==> config.mk <==
export PLATFORM = ihp-sg13g2
export DESIGN_NAME = pc_sequencer_flat
export DESIGN_NICKNAME = d
export VERILOG_FILES = /design/src/rtl/pc_sequencer_if.sv /design/src/rtl/pc_sequencer.sv /design/src/flat_wrapper.sv
export SDC_FILE = /design/constraint.sdc
export NUM_CORES = 1
export LEC_CHECK = 0
export ABC_CLOCK_PERIOD_IN_PS = 1400
export BUFFER_PORTS_ARGS = -buffer_cell sg13g2_buf_4
export CORE_MARGIN = 25
export CORE_UTILIZATION = 52
export CTS_BUF_LIST = sg13g2_buf_8 sg13g2_buf_16
export DETAILED_ROUTE_END_ITERATION = 8
export PLACE_DENSITY = 0.81
export SETUP_SLACK_MARGIN = 0.15
export SLEW_MARGIN = 20
export SYNTH_ARGS = -nofsm -noshare
export SYNTH_HDL_FRONTEND = slang
export SYNTH_SLANG_ARGS = --single-unit
==> constraint.sdc <==
create_clock -name clk -period 1.4 [get_ports clk]
set_input_delay 0.28 -clock clk [delete_from_list [all_inputs] [get_ports clk]]
set_output_delay 0.28 -clock clk [all_outputs]
set_load 0.01 [all_outputs]
==> src/rtl/pc_sequencer_if.sv <==
// pc_sequencer_if: instruction-memory fetch handshake between the PC
// sequencer (master) and the instruction memory (slave).
//   imem_req   - master -> slave, fetch request, held until imem_ready
//   imem_addr  - master -> slave, word address of the fetch (the current PC)
//   imem_ready - slave -> master, instruction valid this cycle
interface pc_sequencer_if #(
  parameter int ADDR_W = 32
);
  logic              imem_req;
  logic [ADDR_W-1:0] imem_addr;
  logic              imem_ready;

  modport master (
    output imem_req,
    output imem_addr,
    input  imem_ready
  );

  modport slave (
    input  imem_req,
    input  imem_addr,
    output imem_ready
  );
endinterface

==> src/rtl/pc_sequencer.sv <==
// pc_sequencer: multicycle PC controller. Owns the PC, runs the
// IDLE -> FETCH -> EXEC loop, pulses the IR load when a fetch completes and
// picks the next PC (jump > branch > sequential) when execution finishes.
// Ports:
//   clk, rst_n          clock (rising edge) and async active-low reset
//   i_run               permits new fetches
//   bus (master)        imem_req / imem_addr / imem_ready fetch handshake
//   o_ir_load           one-cycle pulse, latch instruction into IR
//   i_exec_done         current instruction finished
//   i_branch_taken      branch resolved taken, destination i_branch_target
//   i_jump              unconditional jump, destination i_jump_target
//   i_halt              stop after the current instruction
//   o_pc, o_pc_plus1    PC and registered PC+1 (captured at fetch completion)
//   o_state             0=IDLE 1=FETCH 2=EXEC 3=HALTED
//   o_halted            high in HALTED
//   o_instr_count       retired-instruction counter
module pc_sequencer #(
  parameter int                ADDR_W   = 32,
  parameter logic [ADDR_W-1:0] RESET_PC = 32'h0000_0000
) (
  input  logic              clk,
  input  logic              rst_n,
  input  logic              i_run,
  pc_sequencer_if.master    bus,
  output logic              o_ir_load,
  input  logic              i_exec_done,
  input  logic              i_branch_taken,
  input  logic [ADDR_W-1:0] i_branch_target,
  input  logic              i_jump,
  input  logic [ADDR_W-1:0] i_jump_target,
  input  logic              i_halt,
  output logic [ADDR_W-1:0] o_pc,
  output logic [ADDR_W-1:0] o_pc_plus1,
  output logic [1:0]        o_state,
  output logic              o_halted,
  output logic [31:0]       o_instr_count
);

  typedef enum logic [1:0] {
    ST_IDLE   = 2'd0,
    ST_FETCH  = 2'd1,
    ST_EXEC   = 2'd2,
    ST_HALTED = 2'd3
  } state_t;

  localparam logic [ADDR_W-1:0] ADDR_ONE = {{(ADDR_W-1){1'b0}}, 1'b1};

  state_t            r_state;
  state_t            w_state_nxt;
  logic [ADDR_W-1:0] r_pc;
  logic [ADDR_W-1:0] w_pc_nxt;
  logic [ADDR_W-1:0] r_pc_plus1;
  logic [ADDR_W-1:0] w_pc_plus1_nxt;
  logic [31:0]       r_instr_count;
  logic [31:0]       w_instr_count_nxt;
  logic              r_halted;
  logic              w_imem_req;
  logic              w_ir_load;

  // Next-state, next-register values and the decoded handshake outputs.
  always_comb begin
    w_state_nxt       = r_state;
    w_pc_nxt          = r_pc;
    w_pc_plus1_nxt    = r_pc_plus1;
    w_instr_count_nxt = r_instr_count;
    w_imem_req        = 1'b0;
    w_ir_load         = 1'b0;
    case (r_state)
      ST_IDLE: begin
        if (i_run) begin
          w_state_nxt = ST_FETCH;
        end else begin
          w_state_nxt = ST_IDLE;
        end
      end
      ST_FETCH: begin
        // The request stays up until the memory answers; run only gates
        // the start of a fetch, never an issued one.
        w_imem_req = 1'b1;
        if (bus.imem_ready) begin
          w_ir_load      = 1'b1;
          w_pc_plus1_nxt = r_pc + ADDR_ONE;
          w_state_nxt    = ST_EXEC;
        end else begin
          w_state_nxt = ST_FETCH;
        end
      end
      ST_EXEC: begin
        // Redirect inputs and halt only matter in the exec_done cycle.
        if (i_exec_done) begin
          if (i_jump) begin
            w_pc_nxt = i_jump_target;
          end else if (i_branch_taken) begin
            w_pc_nxt = i_branch_target;
          end else begin
            w_pc_nxt = r_pc_plus1;
          end
          w_instr_count_nxt = r_instr_count + 32'd1;
          if (i_halt) begin
            w_state_nxt = ST_HALTED;
          end else if (i_run) begin
            w_state_nxt = ST_FETCH;
          end else begin
            w_state_nxt = ST_IDLE;
          end
        end else begin
          w_state_nxt = ST_EXEC;
        end
      end
      ST_HALTED: begin
        // Terminal until reset.
        w_state_nxt = ST_HALTED;
      end
      default: begin
        w_state_nxt = ST_IDLE;
      end
    endcase
  end

  // State and architectural registers; reset acts immediately.
  always_ff @(posedge clk or negedge rst_n) begin
    if (!rst_n) begin
      r_state       <= ST_IDLE;
      r_pc          <= RESET_PC;
      r_pc_plus1    <= RESET_PC + ADDR_ONE;
      r_instr_count <= 32'd0;
      r_halted      <= 1'b0;
    end else begin
      r_state       <= w_state_nxt;
      r_pc          <= w_pc_nxt;
      r_pc_plus1    <= w_pc_plus1_nxt;
      r_instr_count <= w_instr_count_nxt;
      r_halted      <= (w_state_nxt == ST_HALTED);
    end
  end

  assign bus.imem_req   = w_imem_req;
  assign bus.imem_addr  = r_pc;
  assign o_ir_load      = w_ir_load;
  assign o_pc           = r_pc;
  assign o_pc_plus1     = r_pc_plus1;
  assign o_state        = r_state;
  assign o_halted       = r_halted;
  assign o_instr_count  = r_instr_count;

endmodule

==> src/flat_wrapper.sv <==
// flat-port wrapper written by rule: the top's interface ports become plain ports
module pc_sequencer_flat 
#(
  parameter int                ADDR_W   = 32,
  parameter logic [ADDR_W-1:0] RESET_PC = 32'h0000_0000
)
  (clk, rst_n, i_run, o_ir_load, i_exec_done, i_branch_taken, i_branch_target, i_jump, i_jump_target, i_halt, o_pc, o_pc_plus1, o_state, o_halted, o_instr_count, bus_imem_req, bus_imem_addr, bus_imem_ready);
  pc_sequencer_if #(.ADDR_W(ADDR_W)) bus_i ();
  input  logic clk;
  input  logic rst_n;
  input  logic i_run;
  output logic o_ir_load;
  input  logic i_exec_done;
  input  logic i_branch_taken;
  input  logic [ADDR_W-1:0] i_branch_target;
  input  logic i_jump;
  input  logic [ADDR_W-1:0] i_jump_target;
  input  logic i_halt;
  output logic [ADDR_W-1:0] o_pc;
  output logic [ADDR_W-1:0] o_pc_plus1;
  output logic [1:0] o_state;
  output logic o_halted;
  output logic [31:0] o_instr_count;
  output wire logic [$bits(bus_i.imem_req)-1:0] bus_imem_req;
  output wire logic [$bits(bus_i.imem_addr)-1:0] bus_imem_addr;
  input wire logic [$bits(bus_i.imem_ready)-1:0] bus_imem_ready;
  assign bus_imem_req = bus_i.imem_req;
  assign bus_imem_addr = bus_i.imem_addr;
  assign bus_i.imem_ready = bus_imem_ready;
  pc_sequencer #(.ADDR_W(ADDR_W), .RESET_PC(RESET_PC)) u_core (.clk(clk), .rst_n(rst_n), .i_run(i_run), .bus(bus_i), .o_ir_load(o_ir_load), .i_exec_done(i_exec_done), .i_branch_taken(i_branch_taken), .i_branch_target(i_branch_target), .i_jump(i_jump), .i_jump_target(i_jump_target), .i_halt(i_halt), .o_pc(o_pc), .o_pc_plus1(o_pc_plus1), .o_state(o_state), .o_halted(o_halted), .o_instr_count(o_instr_count));
endmodule
==> results.md, run 1 <==
Cells and area:
- The share of final-layout standard cells stronger than drive strength 1 is 0.326.
- The filler cell count in the final layout is 703.
- The net count of the finished layout is 980.
- From synthesis to final layout, the design area changed by 46.0%.
- The number of antenna diodes in the final layout is 0.

Worst setup path:
- The gate family responsible for the most delay along the worst path is simple AND/OR/NAND/NOR gates.
- The kind of critical path is flop to flop.
- The worst-case reg-to-reg path depth is 9.
- The critical path contains buffers and inverters numbering 4 combined.
- The required time of the critical path is 1570 ps.
- In this run the critical register-to-register path is captured at u_core.o_instr_count[23].
- Walking the worst path, the cells encountered are nand3b_1 > buf_4 > nor3_2 > nand4_1 > buf_4 > buf_8 > buf_8 > nor3_2 > xor2_1.
- The worst setup path is captured at a flop.
- Along the worst path, the maximum fanout reaches 4.
- STA classifies the critical path startpoint as a flop.
- The worst register-to-register path has a setup slack of 40 ps.
- The slowest cell on the critical path is sg13g2_dfrbpq_2.
- The critical path launch point is u_core.o_state[0].
- In this design, the stage delay of the slowest critical-path cell is 200 ps.
- For the worst setup path, the data arrival time is 1530 ps.
- In this run the critical register-to-register path is launched from u_core.o_state[0].

Yosys:
- The synthesized area per cell is 15.7 µm².
- The post-synthesis instance area is 9800 µm².
- The combinational family with the most area after synthesis is simple AND/OR/NAND/NOR gates.
- The synthesized-area fraction occupied by ao, oa, aoi and oai cells was 0.121.
- The flip-flop and latch count after synthesis is 99.
- The library cell occupying the most area in the post-synthesis netlist is sg13g2_dfrbpq_1.
- The fraction of synthesized cell area taken by the top area cell type is 0.495.
- By count the netlist is led by sg13g2_nand2_1, sg13g2_dfrbpq_1, sg13g2_o21ai_1.
- The xor and xnor fraction of the mapped netlist area is 0.0933.
- The total number of yosys warnings is 1.
- In the post-synthesis netlist, the biggest area contributors are sg13g2_dfrbpq_1, sg13g2_nand2_1, sg13g2_o21ai_1.
- The number of distinct library cell variants in the gate-level netlist after synthesis is 30.
- For this run, the leading register cell type out of synthesis is sg13g2_dfrbpq_1.
- sg13g2_nand2_1 is the most common cell in the netlist.
- The share of the Yosys chip area taken by registers is 0.495.
- The mux contribution to synthesized area is 0.00370.
- The simple-gate share of the synthesized area is 0.213.
- The number of nets in the synthesized netlist is 696.
- The number of instances in the synthesized netlist is 624.

Run:
- The count of max-cap constraint violations is 0.

Power:
- The static leakage is 0.376 µW.
- The share of total power dissipated in the clock network is 0.345.
- The cell-internal power is 6170 µW.
- The switching portion of total power is 0.181.
- Dividing total power by cell area gives a power density of 527 nW/µm².
- Total power for the finished layout comes to 7540 µW.
- IR analysis of the VDD net gives a maximum drop of 9760 µV.
- The logic gate share of total power is 0.118.
- For this design the total switching power over the nets is 1360 µW.
- The relative contribution of sequential cells to total power is 0.537.

STA:
- Setup repair after global routing could not meet its margin everywhere.
- The max-fanout violation count came to 1.
- The worst hold slack across all endpoints is 203 ps.
- For the pin with the worst max-slew slack, the measured transition is 297 ps.
- Setup violations remaining at the end of the flow were counted as 0.
- The worst path meets setup with 37.9 ps of slack.
- The max-slew violation count is 0.
- Counting I/O delays and the setup requirement, the final critical path takes 1360 ps.
- The share of the clock period used by the worst path after layout is 0.973.
- The summed negative setup slack over all endpoints is 0 ps.
- The maximum clock frequency is 734 MHz.
- The worst clock skew is 3.73 ps.
- The final-report hold violation count is 0.
- The worst-case headroom to the max-slew limit is 0.881.

CTS:
- The number of clock buffers added by TritonCTS is 17.
- Clock-pin slew was measured on the worst setup and hold paths at 30 ps.
- The clock tree from TritonCTS is done.
- The cell at the root of the clock tree is sg13g2_buf_8.
- The number of hold buffers added after cts is 0.
- The buffer levels on the longest clock path is 2.
- The source-to-sink clock delay at the later pin of the worst-skew pair is 290 ps.
- The clock drives 99 sinks.
- The H-tree level count is 4.

Route:
- The Metal3 wirelength from detailed routing is 11,900 µm.
- The number of remaining DRC errors is 0.
- The detailed router used layers up to and including Metal5.
- The aggregate routed wire length is 27,000 µm.
- The overall via count from detail_route is 5,360.
- The number of vias per cell after detailed routing is 5.83.
- The routed design uses 779 µm of Metal4 wire.
- The detail route stage leaves a number of antenna-violating nets equal to 0.
- The Metal2 wire length is 14,200 µm.
- Dividing the detail-routed wire length by the instance count gives 29.3 µm.
- Before antenna repair, the detailed router went through 5 iterations.
- For this block, the initial DRC count from the detailed router was 366.

Place:
- Routability-driven placement finished with a final weighted congestion of 0.620.
- The HPWL after detailed placement is 21,300 µm.
- Buffers placed on the I/O ports in this run total 204.
- At the placement stage, the worst setup path has a slack of -30.9 ps.

Die:
- For this configuration, the core starts out at a cell density of 0.541.
- The die boundary width is 187 µm.
- The die outline height is 187 µm.
- The I/O pin count is 205.
- The number of cell rows is 35.
- The area inside the core boundary is 18,100 µm².
- The overall die area is 35,100 µm².
- During tapcell insertion the tool placed 0 well taps.

Global route:
- The wire length of the first global-routing pass is 39,100 µm.
- The total overflow left after global routing is 0.
- Entering global routing, the biggest net connects 17 pins.
- The number of antenna violations at the first check in global routing is 0.
- Across every metal layer, demand over resource in global routing totals 0.0977.
- The number of global-route vias before repair is 5,200.

Hold path:
- The path class of the tightest hold or removal check is input port to async pin.

Run status:
- The flow ran to the end, but the final reports show violations.
- The final reports fail on fanout limit.
## metrics by stage
| step | utilization | instance area (µm²) | cells |
|---|---|---|---|
| finish | 0.790 | 14300 | 919 |
| global route | 0.790 | 14300 | 919 |
| CTS | 0.768 | 13900 | 895 |
| detailed placement | 0.715 | 12900 | 853 |
| global placement | 0.715 | 12900 | 853 |
| floorplan | - | 9800 | 624 |
## flip-flops by register name (all words and copies together) (netlist names)
name,count
u_core.bus.imem_addr,32
u_core.o_pc_plus1,32
u_core.o_state,2
u_core.o_instr_count,32
u_core.o_halted,1
## cell usage in the layout (no fill, tap or decap), drive strengths merged, types with 3 or more instances in the layout
cell type / instances
buf: 358
nand2: 113
dfrbpq: 99
o21ai: 68
a21oi: 62
xnor2: 42
inv: 33
nand2b: 32
xor2: 21
nor3: 19
nand3: 14
nor2: 14
nand4: 13
and4: 8
nor4: 7
and2: 4
and3: 3
## per-layer routing
layer	GRT usage	vias up
Metal1	-	2717
Metal2	0.247	2500
Metal3	0.154	141
Metal4	0	2
Metal5	0	-
## layout make-up
class,instances,area (µm²),area share
sequential,99,4860,0.340
clock inverter,13,70.8,0.00495
inverter,20,111,0.00774
timing repair buffer,341,4170,0.292
multi-input combinational,429,4340,0.303
clock buffer,17,749,0.0524
## power groups by stage
stage / sequential, µW / combinational (µW) / clock (µW)
after floorplan: 4130 / 289 / 0
after global placement: 4070 / 863 / 0
after detailed placement: 4080 / 881 / 0
after CTS: 4040 / 894 / 2630
after global routing: 4060 / 967 / 2720
final: 4050 / 891 / 2600
## worst max-delay path by stage
stage,cells after the start,to
floorplan,9,u_core.o_pc_plus1[26]
global placement,8,u_core.o_instr_count[27]
detailed placement,7,u_core.o_instr_count[31]
CTS,6,o_ir_load
global route,9,u_core.o_instr_count[23]
finish,9,u_core.o_instr_count[23]
## logic make-up (layout without fill, tap and decap cells)
group / after synthesis / in the layout
DFF: 99 / 99
muxes: 2 / 2
and+or+nand+nor: 233 / 233
AOI/OAI and AO/OA: 131 / 131
buffers and inverters: 96 / 391
xor gates and xnor gates: 63 / 63
## worst reg2reg max path, stage delays in order, from the launching register on
cell and delay, ps:
sg13g2_dfrbpq_2 200, sg13g2_nand3b_1 130, sg13g2_buf_4 110, sg13g2_nor3_2 100, sg13g2_nand4_1 200, sg13g2_buf_4 150, sg13g2_buf_8 80, sg13g2_buf_8 70
sg13g2_nor3_2 100, sg13g2_xor2_1 110
## what timing repair did
item	CTS	global route
endpoints found under the setup margin	16	50
gates resized for setup	11	43
pin swaps	6	23
setup buffers	12	24
No activity file was read; power rests on OpenSTA's default activity.
==> run 2, diff against run 1 <==
--- a/config.mk
+++ b/config.mk
@@ -12,7 +12,6 @@
 export CTS_BUF_LIST = sg13g2_buf_8 sg13g2_buf_16
 export DETAILED_ROUTE_END_ITERATION = 8
 export PLACE_DENSITY = 0.81
-export SETUP_SLACK_MARGIN = 0.15
 export SLEW_MARGIN = 20
 export SYNTH_ARGS = -nofsm -noshare
 export SYNTH_HDL_FRONTEND = slang
==> results.md, run 2 (synthesis results as in run 1) <==
Place:
- The HPWL after detailed placement is 21,300 µm (unchanged).
- The placement-stage cell area is 12,900 µm² (unchanged).
- The number of buffer cells added on primary ports is 204 (unchanged).
- The routability congestion estimate from global placement was 0.620 (unchanged).

Power:
- The peak supply drop came to 12,500 µV (+28%).
- The logic gate share of total power is 0.117 (about the same).
- The share of total power in the clock network is 0.345 (about the same).
- The static leakage is 0.393 µW (+4.7%).
- The cell area power density is 544 nW/µm² (+3.3%).
- The switching portion of total power is 0.180 (-0.000980).
- The relative contribution of sequential cells to total power came to 0.538 (about the same).
- The total net switching power is 1350 µW (-0.77%).
- The total power is 7520 µW (-0.23%).
- The cell-internal power is 6170 µW (-0.11%).

STA:
- The number of endpoints failing setup at the final stage is 0 (unchanged).
- The share of the clock period used by the worst path after layout came to 0.955 (-0.0179).
- The slew at the pin closest to its max-slew limit was 305 ps (+7.36 ps).
- The worst-case headroom to the max-slew limit was 0.879 (-0.00294).
- The maximum clock frequency is 748 MHz (+1.9%).
- The minimum period implied by the final worst setup slack is 1340 ps (-25.1 ps).
- The max-fanout violation count is 1 (unchanged).
- The worst clock skew was 4.25 ps (+0.528 ps).
- The max-slew violation count is 0 (unchanged).
- The final-report hold violation count is 0 (unchanged).

Die:
- The total number of tap cells was 0 (unchanged).
- The die outline height is 187 µm (unchanged).
- The overall die area is 35,100 µm² (unchanged).
- The I/O pin count is 205 (unchanged).
- The number of cell rows is 35 (unchanged).
- The die boundary width was 187 µm (unchanged).
- The initial core utilization was 0.541 (unchanged).
- The area inside the core boundary came to 18,100 µm² (unchanged).

Route:
- The number of vias per cell after detailed routing was 5.76 (-1.2%).
- The number of search-and-repair iterations in the first detailed-routing pass is 4 (-1).
- The Metal3 wirelength from detailed routing was 11,500 µm (-3.2%).
- The number of remaining DRC errors was 0 (unchanged).
- The average wire length per cell after detail routing is 29.0 µm (-1.1%).
- The aggregate routed wire length was 25,800 µm (-4.3%).
- The Metal2 wire length is 13,600 µm (-4.4%).
- The wire length on Metal4 is 622 µm (-20%).
- The first-iteration detailed-routing DRC count is 335 (-8.5%).
- The overall via count from detail_route was 5,124 (-4.4%).
- The antenna violation net count after detailed routing is 0 (unchanged).

Worst setup path:
- Following the worst setup path forward leads to its endpoint at u_core.o_instr_count[9].
- The worst-case reg-to-reg path depth is 6 (-3).
- The critical path capture point type is a flop.
- The worst setup slack for register-to-register paths is 60 ps (+30 ps).
- The kind of critical path is flop to flop.
- The worst register-to-register path begins at u_core.o_state[1].
- The nature of the critical path startpoint is a flop.
- The capture instance of the worst register-to-register path is u_core.o_instr_count[9].
- The critical path starts at u_core.o_state[1].
- The critical path arrival came to 1510 ps (-20 ps).
- The maximum fanout along the worst path is 5 (+1).
- The required time of the critical path is 1570 ps (about the same).

CTS:
- The clock tree from TritonCTS is done.
- The TritonCTS buffer count is 17 (unchanged).
- The cell at the root of the clock tree is sg13g2_buf_8.
- The H-tree level count is 4 (unchanged).
- The buffer levels on the longest clock path is 2 (unchanged).
- The count of clock tree sinks is 99 (unchanged).
- The clock-pin transition on the worst setup and hold timing paths came to 30 ps (about the same).
- The source-to-sink clock delay at the later pin of the worst-skew pair is 290 ps (about the same).

Cells and area:
- The final instance area is 13,800 µm² (-3.4%).
- The number of antenna cells inserted was 0 (unchanged).
- The area of the multi-input gates is 4240 µm² (-2.4%).
- The filler cell count in the final layout is 751 (+6.8%).
- The share of final-layout standard cells stronger than drive strength 1 came to 0.287 (-0.0396).
- Relative to the synthesized area, the layout overhead comes to 41.0%.
- The leading cell type in the layout, fill and taps excluded is sg13g2_buf_4.
- The flip-flop and latch area is 4850 µm² (-0.19%).
- The number of nets in the finished design was 950 (-3.1%).
- In the layout the commonest cells are sg13g2_buf_4, sg13g2_nand2_1, sg13g2_dfrbpq_1, sg13g2_buf_1, sg13g2_o21ai_1.

Run status:
- The checks that failed: fanout limit.
- The flow ran to the end, but the final reports show violations.

Hold path:
- The path category of the worst min-delay check is input port to async pin.

Global route:
- The overall fraction of global-route tracks in use is 0.0966 (-0.00104).
- The total overflow reported by the global router is 0 (unchanged).
- The maximum number of pins on one net before global-route repair is 17 (unchanged).
- The number of antenna violations at the first check in global routing came to 0 (unchanged).
- The number of global-route vias before repair came to 5,144 (-1.1%).
- The wire length of the first global-routing pass is 38,700 µm (-0.96%).

Run:
- The count of max-cap constraint violations is 0 (unchanged).
run 2: cell count changes in the layout (fill, tap and decap cells not counted), sizes merged:
cell  delta
buf     -30
run 2: metrics by stage:
stage | TNS [ps] | setup slack, ps | std cells | utilization | hold WS (ps)
2_1_floorplan | 0 | 156 | 624 | - | 281
3_3_place_gp | 0 | 20.5 | 853 | 0.715 | 278
3_5_place_dp | -54.6 | -30.9 | 853 | 0.715 | 284
4_1_cts | 0 | 11.2 | 883 | 0.760 | 188
5_1_grt | -205 | -57.3 | 889 | 0.764 | 181
6_report | 0 | 63.0 | 889 | 0.764 | 201
run 2: layout make-up:
cell class / instances / share of cell area
clock inverters: 13 / 0.00512
repair buffers: 311 / 0.275
clock buffers: 17 / 0.0542
multi-input cells: 429 / 0.307
flip-flops and latches: 99 / 0.351
inverters: 20 / 0.00788
run 2: routing by layer:
metal   part of all wire  vias to the layer above  track usage
Metal1                 -                     2650            -
Metal2              0.53                     2371        0.244
Metal3              0.45                      103        0.152
Metal4             0.024                        0            0
Metal5                 0                        -            0
run 2: power groups by stage:
stage          clock network [µW]  registers, µW  logic (µW)
6_report                     2590           4040         882
3_3_place_gp                    0           4070         863
4_1_cts                      2630           4040         893
5_1_grt                      2720           4050         957
3_5_place_dp                    0           4080         881
2_1_floorplan                   0           4130         289
run 2: repair_timing:
item,CTS,global route
endpoints found under the setup margin,0,8
hold buffers,0,0
gates resized for setup,0,3
setup buffers,0,6
run 2: worst min path at each step:
stage / start / end / slack [ps] / cells after the start
floorplan: u_core.o_instr_count[31] / u_core.o_instr_count[31] / 280 / 1
global placement: u_core.o_instr_count[31] / u_core.o_instr_count[31] / 280 / 1
detailed placement: u_core.o_instr_count[4] / u_core.o_instr_count[4] / 280 / 1
CTS: rst_n / u_core.o_instr_count[25] / 190 / 1
global route: rst_n / u_core.o_instr_count[25] / 180 / 1
finish: rst_n / u_core.o_instr_count[25] / 200 / 1
run 2: worst max-delay path, stage by stage, from the launching register on:
cell             delay, ps
sg13g2_dfrbpq_1        230
sg13g2_nand3b_1        140
sg13g2_buf_4           110
sg13g2_or4_1           290
sg13g2_nor2_1          180
sg13g2_nand3_1         150
sg13g2_xnor2_1         110
==> run 3, diff against run 2 <==
--- a/config.mk
+++ b/config.mk
@@ -9,7 +9,6 @@
 export BUFFER_PORTS_ARGS = -buffer_cell sg13g2_buf_4
 export CORE_MARGIN = 25
 export CORE_UTILIZATION = 52
-export CTS_BUF_LIST = sg13g2_buf_8 sg13g2_buf_16
 export DETAILED_ROUTE_END_ITERATION = 8
 export PLACE_DENSITY = 0.81
 export SLEW_MARGIN = 20
==> results.md, run 3 (synthesis results as in run 1) <==
STA:
- The worst-case headroom to the max-slew limit is 0.874 (-0.00470).
- The max-fanout violation count is 1 (unchanged).
- The summed negative setup slack over all endpoints came to 0 ps (unchanged).
- The share of the clock period used by the worst path after layout is 0.938 (-0.0173).
- The number of endpoints failing setup at the final stage is 0 (unchanged).
- The maximum clock frequency is 762 MHz (+1.8%).
- The worst clock skew was 5.03 ps (+0.777 ps).
- The max-slew violation count came to 0 (unchanged).
- The slew at the pin closest to its max-slew limit is 316 ps (+11.8 ps).
- The final-report hold violation count is 0 (unchanged).
- The minimum period implied by the final worst setup slack is 1310 ps (-24.2 ps).
- The worst hold slack across all endpoints is 155 ps (-45.3 ps).

Worst setup path:
- The kind of critical path is flop to flop.
- Broken down by cell family, the worst path's largest delay share belongs to simple AND/OR/NAND/NOR gates.
- The maximum fanout along the worst path is 5 (unchanged).
- The worst-case reg-to-reg path depth is 9 (+3).
- Traced cell by cell, the critical path runs through nand3b_1 > buf_4 > nor3_2 > nand4_1 > buf_4 > buf_1 > buf_1 > nor3_2 > xor2_1.
- The required time of the critical path is 1610 ps (+40 ps).
- STA classifies the critical path startpoint as a flop.
- The slowest cell on the critical path is sg13g2_dfrbpq_1.
- The largest incremental delay on the critical path is 240 ps (-50 ps).
- The count of buffering cells on the critical path with inverters included is 4 (+3).
- The logic depth of the worst setup path including buffers was 9 (+3).
- The critical path arrival came to 1530 ps (+20 ps).
- The critical path capture point type is a flop.

Hold path:
- The path category of the worst min-delay check is input port to async pin.

Die:
- The overall die area came to 35,100 µm² (unchanged).
- The area inside the core boundary was 18,100 µm² (unchanged).
- The total number of tap cells was 0 (unchanged).
- The initial core utilization is 0.541 (unchanged).
- The die boundary width is 187 µm (unchanged).
- The I/O pin count was 205 (unchanged).
- The number of cell rows is 35 (unchanged).
- The die outline height is 187 µm (unchanged).

Route:
- The antenna violation net count after detailed routing is 0 (unchanged).
- The first-iteration detailed-routing DRC count was 334 (-0.30%).
- The number of remaining DRC errors came to 0 (unchanged).
- The aggregate routed wire length is 25,500 µm (-1.1%).
- The number of search-and-repair iterations in the first detailed-routing pass is 4 (unchanged).
- The wire length on Metal4 is 525 µm (-16%).
- The average wire length per cell after detail routing is 28.6 µm (-1.3%).
- The Metal3 wirelength from detailed routing came to 11,500 µm (-0.36%).
- The Metal2 wire length is 13,500 µm (-1.0%).
- In this run the top signal layer used is Metal4.
- The number of vias per cell after detailed routing is 5.74 (-0.38%).
- The overall via count from detail_route is 5,116 (-0.16%).

Cells and area:
- The number of antenna cells inserted is 0 (unchanged).
- The count of non-filler cells in the finished layout is 891 (+0.22%).
- The number of nets in the finished design is 952 (+0.21%).
- The leading cell type in the layout, fill and taps excluded is sg13g2_buf_4.
- Leaving out fill and tap cells, the most frequent cells in the layout are sg13g2_buf_4, sg13g2_nand2_1, sg13g2_dfrbpq_1, sg13g2_buf_1, sg13g2_o21ai_1.
- From synthesis to final layout, the design area changed by 37.8%.
- The share of final-layout standard cells stronger than drive strength 1 is 0.294 (+0.00721).

Run status:
- The final reports fail on fanout limit.
- The run finished, with violations left.

CTS:
- The source-to-sink clock delay at the later pin of the worst-skew pair is 330 ps (+40 ps).
- The count of clock tree sinks is 99 (unchanged).
- The clock tree from TritonCTS is done.
- The TritonCTS buffer count came to 17 (unchanged).
- The clock-pin transition on the worst setup and hold timing paths is 40 ps (about the same).
- The H-tree level count is 4 (unchanged).
- The buffer levels on the longest clock path came to 2 (unchanged).
- The cell at the root of the clock tree is sg13g2_buf_4.

Power:
- The logic gate share of total power came to 0.135 (+0.018).
- The cell area power density is 483 nW/µm² (-11%).
- The peak supply drop is 12,600 µV (+1.2%).
- The static leakage came to 0.402 µW (+2.3%).
- The total net switching power is 1210 µW (-10%).
- The share of total power in the clock network is 0.247 (-0.098).
- The relative contribution of sequential cells to total power came to 0.618 (+0.080).
- The switching portion of total power is 0.186 (+0.00598).
- The cell-internal power is 5310 µW (-14%).

Place:
- The HPWL after detailed placement is 21,300 µm (unchanged).
- The number of buffer cells added on primary ports is 204 (unchanged).
- The routability congestion estimate from global placement is 0.620 (unchanged).
- The number of cells in the design after placement came to 853 (unchanged).

Global route:
- The wire length of the first global-routing pass came to 38,300 µm (-1.1%).
- The maximum number of pins on one net before global-route repair is 17 (unchanged).
- The number of antenna violations at the first check in global routing is 0 (unchanged).
- The number of global-route vias before repair came to 5,073 (-1.4%).
- The total overflow reported by the global router was 0 (unchanged).
- The overall fraction of global-route tracks in use was 0.0956 (-0.00101).

Run:
- The count of max-cap constraint violations was 0 (unchanged).
## run 3: cell count changes in the layout (fill, tap and decap cells not counted), sizes merged
| cell | previous run | this run |
|---|---|---|
| buf | 328 | 330 |
## run 3: final cells by class
cell class | count | area [µm²]
sequential | 99 | 4860
fill | 783 | 4600
multi-input combinational | 429 | 4250
timing repair buffer | 313 | 3820
clock buffer | 17 | 392
inverter | 20 | 111
clock inverter | 13 | 70.8
## run 3: routing by layer
layer / up-vias / global-route usage
Metal1: 2649 / -
Metal2: 2360 / 0.242
Metal3: 107 / 0.150
Metal4: 0 / 0
Metal5: - / 0
## run 3: worst paths after layout
check                                        start                  endpoint  slack, ps
min                                          rst_n  u_core.o_instr_count[25]        160
max                              u_core.o_state[1]  u_core.o_instr_count[23]         90
min reg2reg                u_core.o_instr_count[4]   u_core.o_instr_count[4]        290
max reg2reg                      u_core.o_state[1]  u_core.o_instr_count[23]         90
max in group asynchronous                    rst_n  u_core.bus.imem_addr[22]        760
min in group clk                 i_jump_target[30]  u_core.bus.imem_addr[30]        160
## run 3: repair_timing
action | CTS | global route
setup buffers | 0 | 8
hold buffers | 0 | 0
endpoints found under the setup margin | 1 | 8
pin swaps | 0 | 4
resized for setup | 1 | 9
## run 3: power groups by stage
stage                     Sequential (µW)  Clock (µW)  Combinational [µW]
after floorplan                      4130           0                 289
after global routing                 4040        1740                 953
after global placement               4070           0                 863
after detailed placement             4080           0                 881
final                                4040        1610                 878
after CTS                            4030        1640                 888
## run 3: metrics by stage
step,utilization,setup WS (ps),total power [µW],cell area [µm²]
detailed placement,0.715,-30.9,4960,12900
global placement,0.715,20.5,4930,12900
global route,0.746,-21.5,6730,13500
finish,0.746,87.1,6530,13500
floorplan,-,156,4410,9800
CTS,0.741,8.10,6560,13400
## run 3: worst register-to-register path, stage by stage (launching register included)
cell and delay [ps]:
sg13g2_dfrbpq_1 240, sg13g2_nand3b_1 120, sg13g2_buf_4 100, sg13g2_nor3_2 80
sg13g2_nand4_1 170, sg13g2_buf_4 130, sg13g2_buf_1 80, sg13g2_buf_1 90
sg13g2_nor3_2 80, sg13g2_xor2_1 100
